**config.mk**
```make
export PLATFORM = ihp-sg13g2
export DESIGN_NAME = nrr_victim_issuer
export DESIGN_NICKNAME = d
export VERILOG_FILES = /design/src/rtl/nrr_victim_issuer.sv
export SDC_FILE = /design/constraint.sdc
export NUM_CORES = 1
export LEC_CHECK = 0
export ABC_AREA = 1
export ABC_CLOCK_PERIOD_IN_PS = 2000
export BUFFER_PORTS_ARGS = -buffer_cell sg13g2_buf_2
export CAP_MARGIN = 20
export CORE_MARGIN = 20
export CORE_UTILIZATION = 25
export CTS_CLUSTER_DIAMETER = 50
export DETAILED_ROUTE_END_ITERATION = 10
export PLACE_DENSITY = 0.42
export SLEW_MARGIN = 20
export SYNTH_ARGS = -nofsm -noshare
export SYNTH_HDL_FRONTEND = slang
export SYNTH_SLANG_ARGS = --single-unit
```
**constraint.sdc**
```tcl
create_clock -name clk -period 2 [get_ports clk]
set_input_delay 0.1 -clock clk [delete_from_list [all_inputs] [get_ports clk]]
set_output_delay 0.1 -clock clk [all_outputs]
set_load 0.005 [all_outputs]
```
**src/rtl/nrr_victim_issuer.sv**
```systemverilog
// Victim-row issuer: queues aggressor rows and issues neighbour refreshes at
// +/-1..+/-BLAST_RADIUS over valid/ready. Optional NRR_VICTIM_DEDUP_EN drops duplicate aggressors.
module nrr_victim_issuer #(
    parameter int ADDR_SIZE       = 18,
    parameter int FIFO_DEPTH      = 4,
    parameter int FIFO_DEPTH_BITS = 2,
    parameter int BLAST_RADIUS    = 2
) (
    input  logic                 clk,
    input  logic                 rst,
    input  logic                 nrr_cmd,
    input  logic [ADDR_SIZE-1:0] nrr_addr,
    output logic                 ref_valid,
    output logic [ADDR_SIZE-1:0] ref_addr,
    input  logic                 ref_ready,
    output logic                 busy,
    output logic                 drop_pulse,
    output logic [7:0]           drop_cnt
);
    typedef enum logic {IDLE, ISSUE} state_t;

    localparam logic [2:0] K_MAX = 3'(BLAST_RADIUS);
    localparam logic [FIFO_DEPTH_BITS:0] FULL_CNT = (FIFO_DEPTH_BITS+1)'(FIFO_DEPTH);

    state_t                     state, state_nxt;
    logic [ADDR_SIZE-1:0]       mem [FIFO_DEPTH];
    logic [FIFO_DEPTH_BITS-1:0] wr_ptr, rd_ptr;
    logic [FIFO_DEPTH_BITS:0]   count;
    logic [ADDR_SIZE-1:0]       cur_addr;
    logic [2:0]                 k;
    logic                       side;  // 0: cur_addr-k, 1: cur_addr+k

    logic                       pop, push_ok, dup, drop, full;
    logic [ADDR_SIZE:0]         cand;
    logic                       in_range, advance, last;

    // Candidate is one bit wider so a PLUS overflow is visible instead of wrapping.
    always_comb begin
        if (side) begin
            cand     = {1'b0, cur_addr} + (ADDR_SIZE+1)'(k);
            in_range = ~cand[ADDR_SIZE];
        end else begin
            cand     = {1'b0, cur_addr} - (ADDR_SIZE+1)'(k);
            in_range = (cur_addr >= ADDR_SIZE'(k));
        end
    end

    assign ref_valid = (state == ISSUE) && in_range;
    assign ref_addr  = ref_valid ? cand[ADDR_SIZE-1:0] : '0;
    assign advance   = (state == ISSUE) && (!in_range || ref_ready);
    assign last      = side && (k == K_MAX);
    assign pop       = (state == IDLE) && (count != '0);
    assign full      = (count == FULL_CNT);
    assign busy      = (count != '0) || (state != IDLE);

`ifdef NRR_VICTIM_DEDUP_EN
    logic [FIFO_DEPTH_BITS-1:0] offs;
    always_comb begin
        dup  = 1'b0;
        offs = '0;
        for (int i = 0; i < FIFO_DEPTH; i++) begin
            offs = FIFO_DEPTH_BITS'(i) - rd_ptr;
            if (({1'b0, offs} < count) && (mem[i] == nrr_addr)) dup = 1'b1;
        end
        if ((state == ISSUE) && (cur_addr == nrr_addr)) dup = 1'b1;
    end
`else
    assign dup = 1'b0;
`endif

    // A full FIFO still accepts when its head is leaving in the same cycle.
    assign push_ok = nrr_cmd && !rst && !dup && (!full || pop);
    assign drop    = nrr_cmd && !rst && !dup && !push_ok;

    always_comb begin
        state_nxt = state;
        case (state)
            IDLE:    if (pop) state_nxt = ISSUE;
            ISSUE:   if (advance && last) state_nxt = IDLE;
            default: state_nxt = IDLE;
        endcase
    end

    always_ff @(posedge clk) begin
        if (rst) state <= IDLE;
        else     state <= state_nxt;
    end

    always_ff @(posedge clk) begin
        if (push_ok) mem[wr_ptr] <= nrr_addr;
    end

    always_ff @(posedge clk) begin
        if (rst) begin
            wr_ptr     <= '0;
            rd_ptr     <= '0;
            count      <= '0;
            cur_addr   <= '0;
            k          <= 3'd1;
            side       <= 1'b0;
            drop_pulse <= 1'b0;
            drop_cnt   <= '0;
        end else begin
            if (push_ok) wr_ptr <= wr_ptr + 1'b1;
            if (pop)     rd_ptr <= rd_ptr + 1'b1;
            case ({push_ok, pop})
                2'b10:   count <= count + 1'b1;
                2'b01:   count <= count - 1'b1;
                default: count <= count;
            endcase
            if (pop) begin
                cur_addr <= mem[rd_ptr];
                k        <= 3'd1;
                side     <= 1'b0;
            end else if (advance) begin
                if (side) begin
                    side <= 1'b0;
                    k    <= k + 3'd1;
                end else begin
                    side <= 1'b1;
                end
            end
            drop_pulse <= drop;
            if (drop && (drop_cnt != 8'hFF)) drop_cnt <= drop_cnt + 8'd1;
        end
    end
endmodule

```
==> results.json <==
{
  "outcome": "complete, but fails checks",
  "violations": "fanout limit",
  "cts.sinks": 111,
  "cp.arrival_ns": 1.83,
  "critPathRequiredTime_ns": 1.90,
  "clock_skew_ns": 0.02064,
  "crit_fanout": 8,
  "critPathKind": "flip-flop to output pin",
  "finalCriticalPeriod_ns": 1.927,
  "period_share": 0.9634,
  "tightestPinTransition_ns": 0.3812,
  "ios": 51,
  "die_w_um": 245.7,
  "drt-metal2-wl_um": 9930,
  "placedCellCount": 872,
  "p_leak_nw": 1804,
  "end_kind": "output pin",
  "start_kind": "flip-flop",
  "postSynthCellCount": 701,
  "avgSynthCellArea_um2": 15.08,
  "cts_buffer_depth": 2,
  "nets": 945,
  "final_common_cell": "tiehi",
  "layout.cells.non_filler": 922,
  "antenna_cells": 0,
  "rows": 53,
  "cp_common_cell": "nand2_2",
  "numPortBuffers": 50,
  "n_fill_cell": 2792,
  "rsz0062_at_grt": "yes",
  "clock_latency_ns": 0.31,
  "power.density_nw_per_um2": 591.0,
  "slew_viol_final": 0,
  "synth_area_um2": 10570,
  "first_pass_iters": 4,
  "finalHoldViolCount": 0,
  "wl_per_cell_um": 22.07,
  "grt_antenna_before_repair": 0,
  "place_congestion": 0.5094,
  "dp.final_hpwl_um": 15550,
  "synth_ff_type": "dfrbpq_1",
  "initial_core_util": 0.2569,
  "drc": 0,
  "critical-path-max-stage-delay_ns": 0.22,
  "final_cell_mix": "111 x tiehi, 104 x dfrbpq_1, 97 x o21ai_1, 88 x nand2_1",
  "cp_slowest_cell": "dfrbpq_2",
  "dr_total_vias": 4898,
  "clockRootBuffer": "buf_8",
  "drive_gt1_frac": 0.1258,
  "nWellTaps": 0,
  "yosys.area.top_type_share": 0.5143,
  "maxCapViolCount": 0,
  "setup_viol": 0,
  "ys_warn_count": 1,
  "grt_pass1_vias": 5086,
  "power_mw": 7.714,
  "drtIter0Drc": 152,
  "yosysTopAreaCell": "dfrbpq_1",
  "drt.antenna.violating_nets": 0,
  "grt_max_degree": 17,
  "maxSlewHeadroom": 0.8480,
  "cts_made_buffers": 17,
  "clock.fmax_ghz": 0.5190,
  "drt-total-wl_um": 20350,
  "core_um2": 41160,
  "route.metal4.wl_um": 96,
  "synth_top_cells_by_area": "dfrbpq_1 51%, o21ai_1 8.3%, a21oi_1 6.9%, nand2_1 6.2%, inv_1 4.1%",
  "path_cells": "nand2_2, nand2_2, o21ai_1, o21ai_1, nand4_1, buf_2, nor3_2, nand2b_2, inv_2, nand3_1, and2_1, nand2_2, buf_8, a21oi_1, buf_2",
  "die_y_um": 245.7,
  "path_clk_slew_ns": 0.03,
  "dieArea_um2": 60350,
  "yosysUniqueCellTypes": 29,
  "area_growth_pct": 23.42,
  "worstHoldPathType": "input port to flip-flop",
  "grt_util_all_layers": 0.04529,
  "ir_drop_mv": 6.267,
  "htreeDepth": 4,
  "seq_area_frac_synth": 0.5143,
  "cts_tree": "done",
  "grt_first_pass_wirelength_um": 31400,
  "gr-total-overflow": 0,
  "drv_fanout": 1,
  "via_per_inst": 5.312,
  "wl_metal3_um": 10320,
  "synth-seq-cells": 111
}
[report_power, final]
| group | switching, mW | internal (mW) |
|---|---|---|
| clock network | 0.637 | 1.20 |
| registers | 0.209 | 3.66 |
| logic | 1.15 | 0.854 |
| total | 1.99 | 5.72 |
[through the flow]
step / hold WS (ns) / setup WS (ns) / area (um2) / TNS (ns) / utilization
detailed placement: 0.2806 / 0.1714 / 11830 / 0 / 0.2874
global placement: 0.2770 / 0.2019 / 11830 / 0 / 0.2874
floorplan: 0.2329 / 0.3878 / 11370 / 0 / -
global route: 0.008306 / -0.04748 / 13050 / -0.5684 / 0.3171
CTS: 0.007894 / 0.004328 / 12670 / 0 / 0.3078
finish: 0.02989 / 0.07330 / 13050 / 0 / 0.3171
[kinds of logic (layout without fill, tap and decap cells)]
family | after synthesis | in the layout | share of synthesized area
AO/OA/AOI/OAI | 197 | 197 | 0.1724
flip-flops | 111 | 111 | 0.5143
AND/OR/NAND/NOR | 234 | 234 | 0.1810
XOR/XNOR | 14 | 14 | 0.01922
other | 1 | 111 | 0.0006864
multiplexers | 18 | 18 | 0.03089
buffers and inverters | 126 | 237 | 0.08151
[what timing repair did]
item	CTS	global route
endpoints found under the hold margin	4	9
setup buffers	4	20
pin swaps	4	11
setup endpoints to repair	19	19
gates resized for setup	7	28
hold buffers	1	7
[per-layer routing]
metal   global-route usage  share of wire
Metal2             0.09622           0.49
Metal5                   0              0
Metal4                   0         0.0047
Metal3             0.08543           0.51
[flip-flops by register name, summed over array words and instances (netlist names), 2 cells and up]
signal and flops:
drop_cnt 8, count 3, cur_addr 18, k 3, wr_ptr 2, rd_ptr 2
mem 72
[worst paths after layout]
path / startpoint / slack [ns] / cells past startpoint / end
worst max register to register: cur_addr[1] / 0.25 / 14 / k[0]
worst min register to register: mem[2][14] / 0.29 / 2 / mem[2][14]
worst max-delay path: cur_addr[1] / 0.07 / 15 / ref_addr[16]
worst min-delay path: nrr_cmd / 0.03 / 3 / drop_pulse
[synthesized netlist by cell type (5+ instances only)]
cell      number
a21oi_1       81
nand2b_1      24
dfrbpq_1     111
nor3_1        21
xnor2_1       11
nor2_1        58
nand3_1       19
a22oi_1       18
nand2_2        5
buf_1         36
mux2_1        18
inv_1         80
o21ai_1       97
nand2_1       90
[worst max-delay path, delay by kind of cell (launching register included)]
kind	cells	cell delay, ns
simple gates	8	0.70
buf+inv	4	0.35
compound gates	3	0.26
flops	1	0.22
[area by class of cell]
type                            instances  area, um2  area share
Timing Repair Buffer                  138       1230     0.09426
Sequential cell                       111       5450      0.4176
Multi-Input combinational cell        463       4362      0.3342
Clock buffer                           17      749.3     0.05742
Clock inverter                          1      5.443   0.0004171
Tie cell                              111      805.6     0.06173
Inverter                               81      448.2     0.03434
Power figures use the tool's default switching activity.
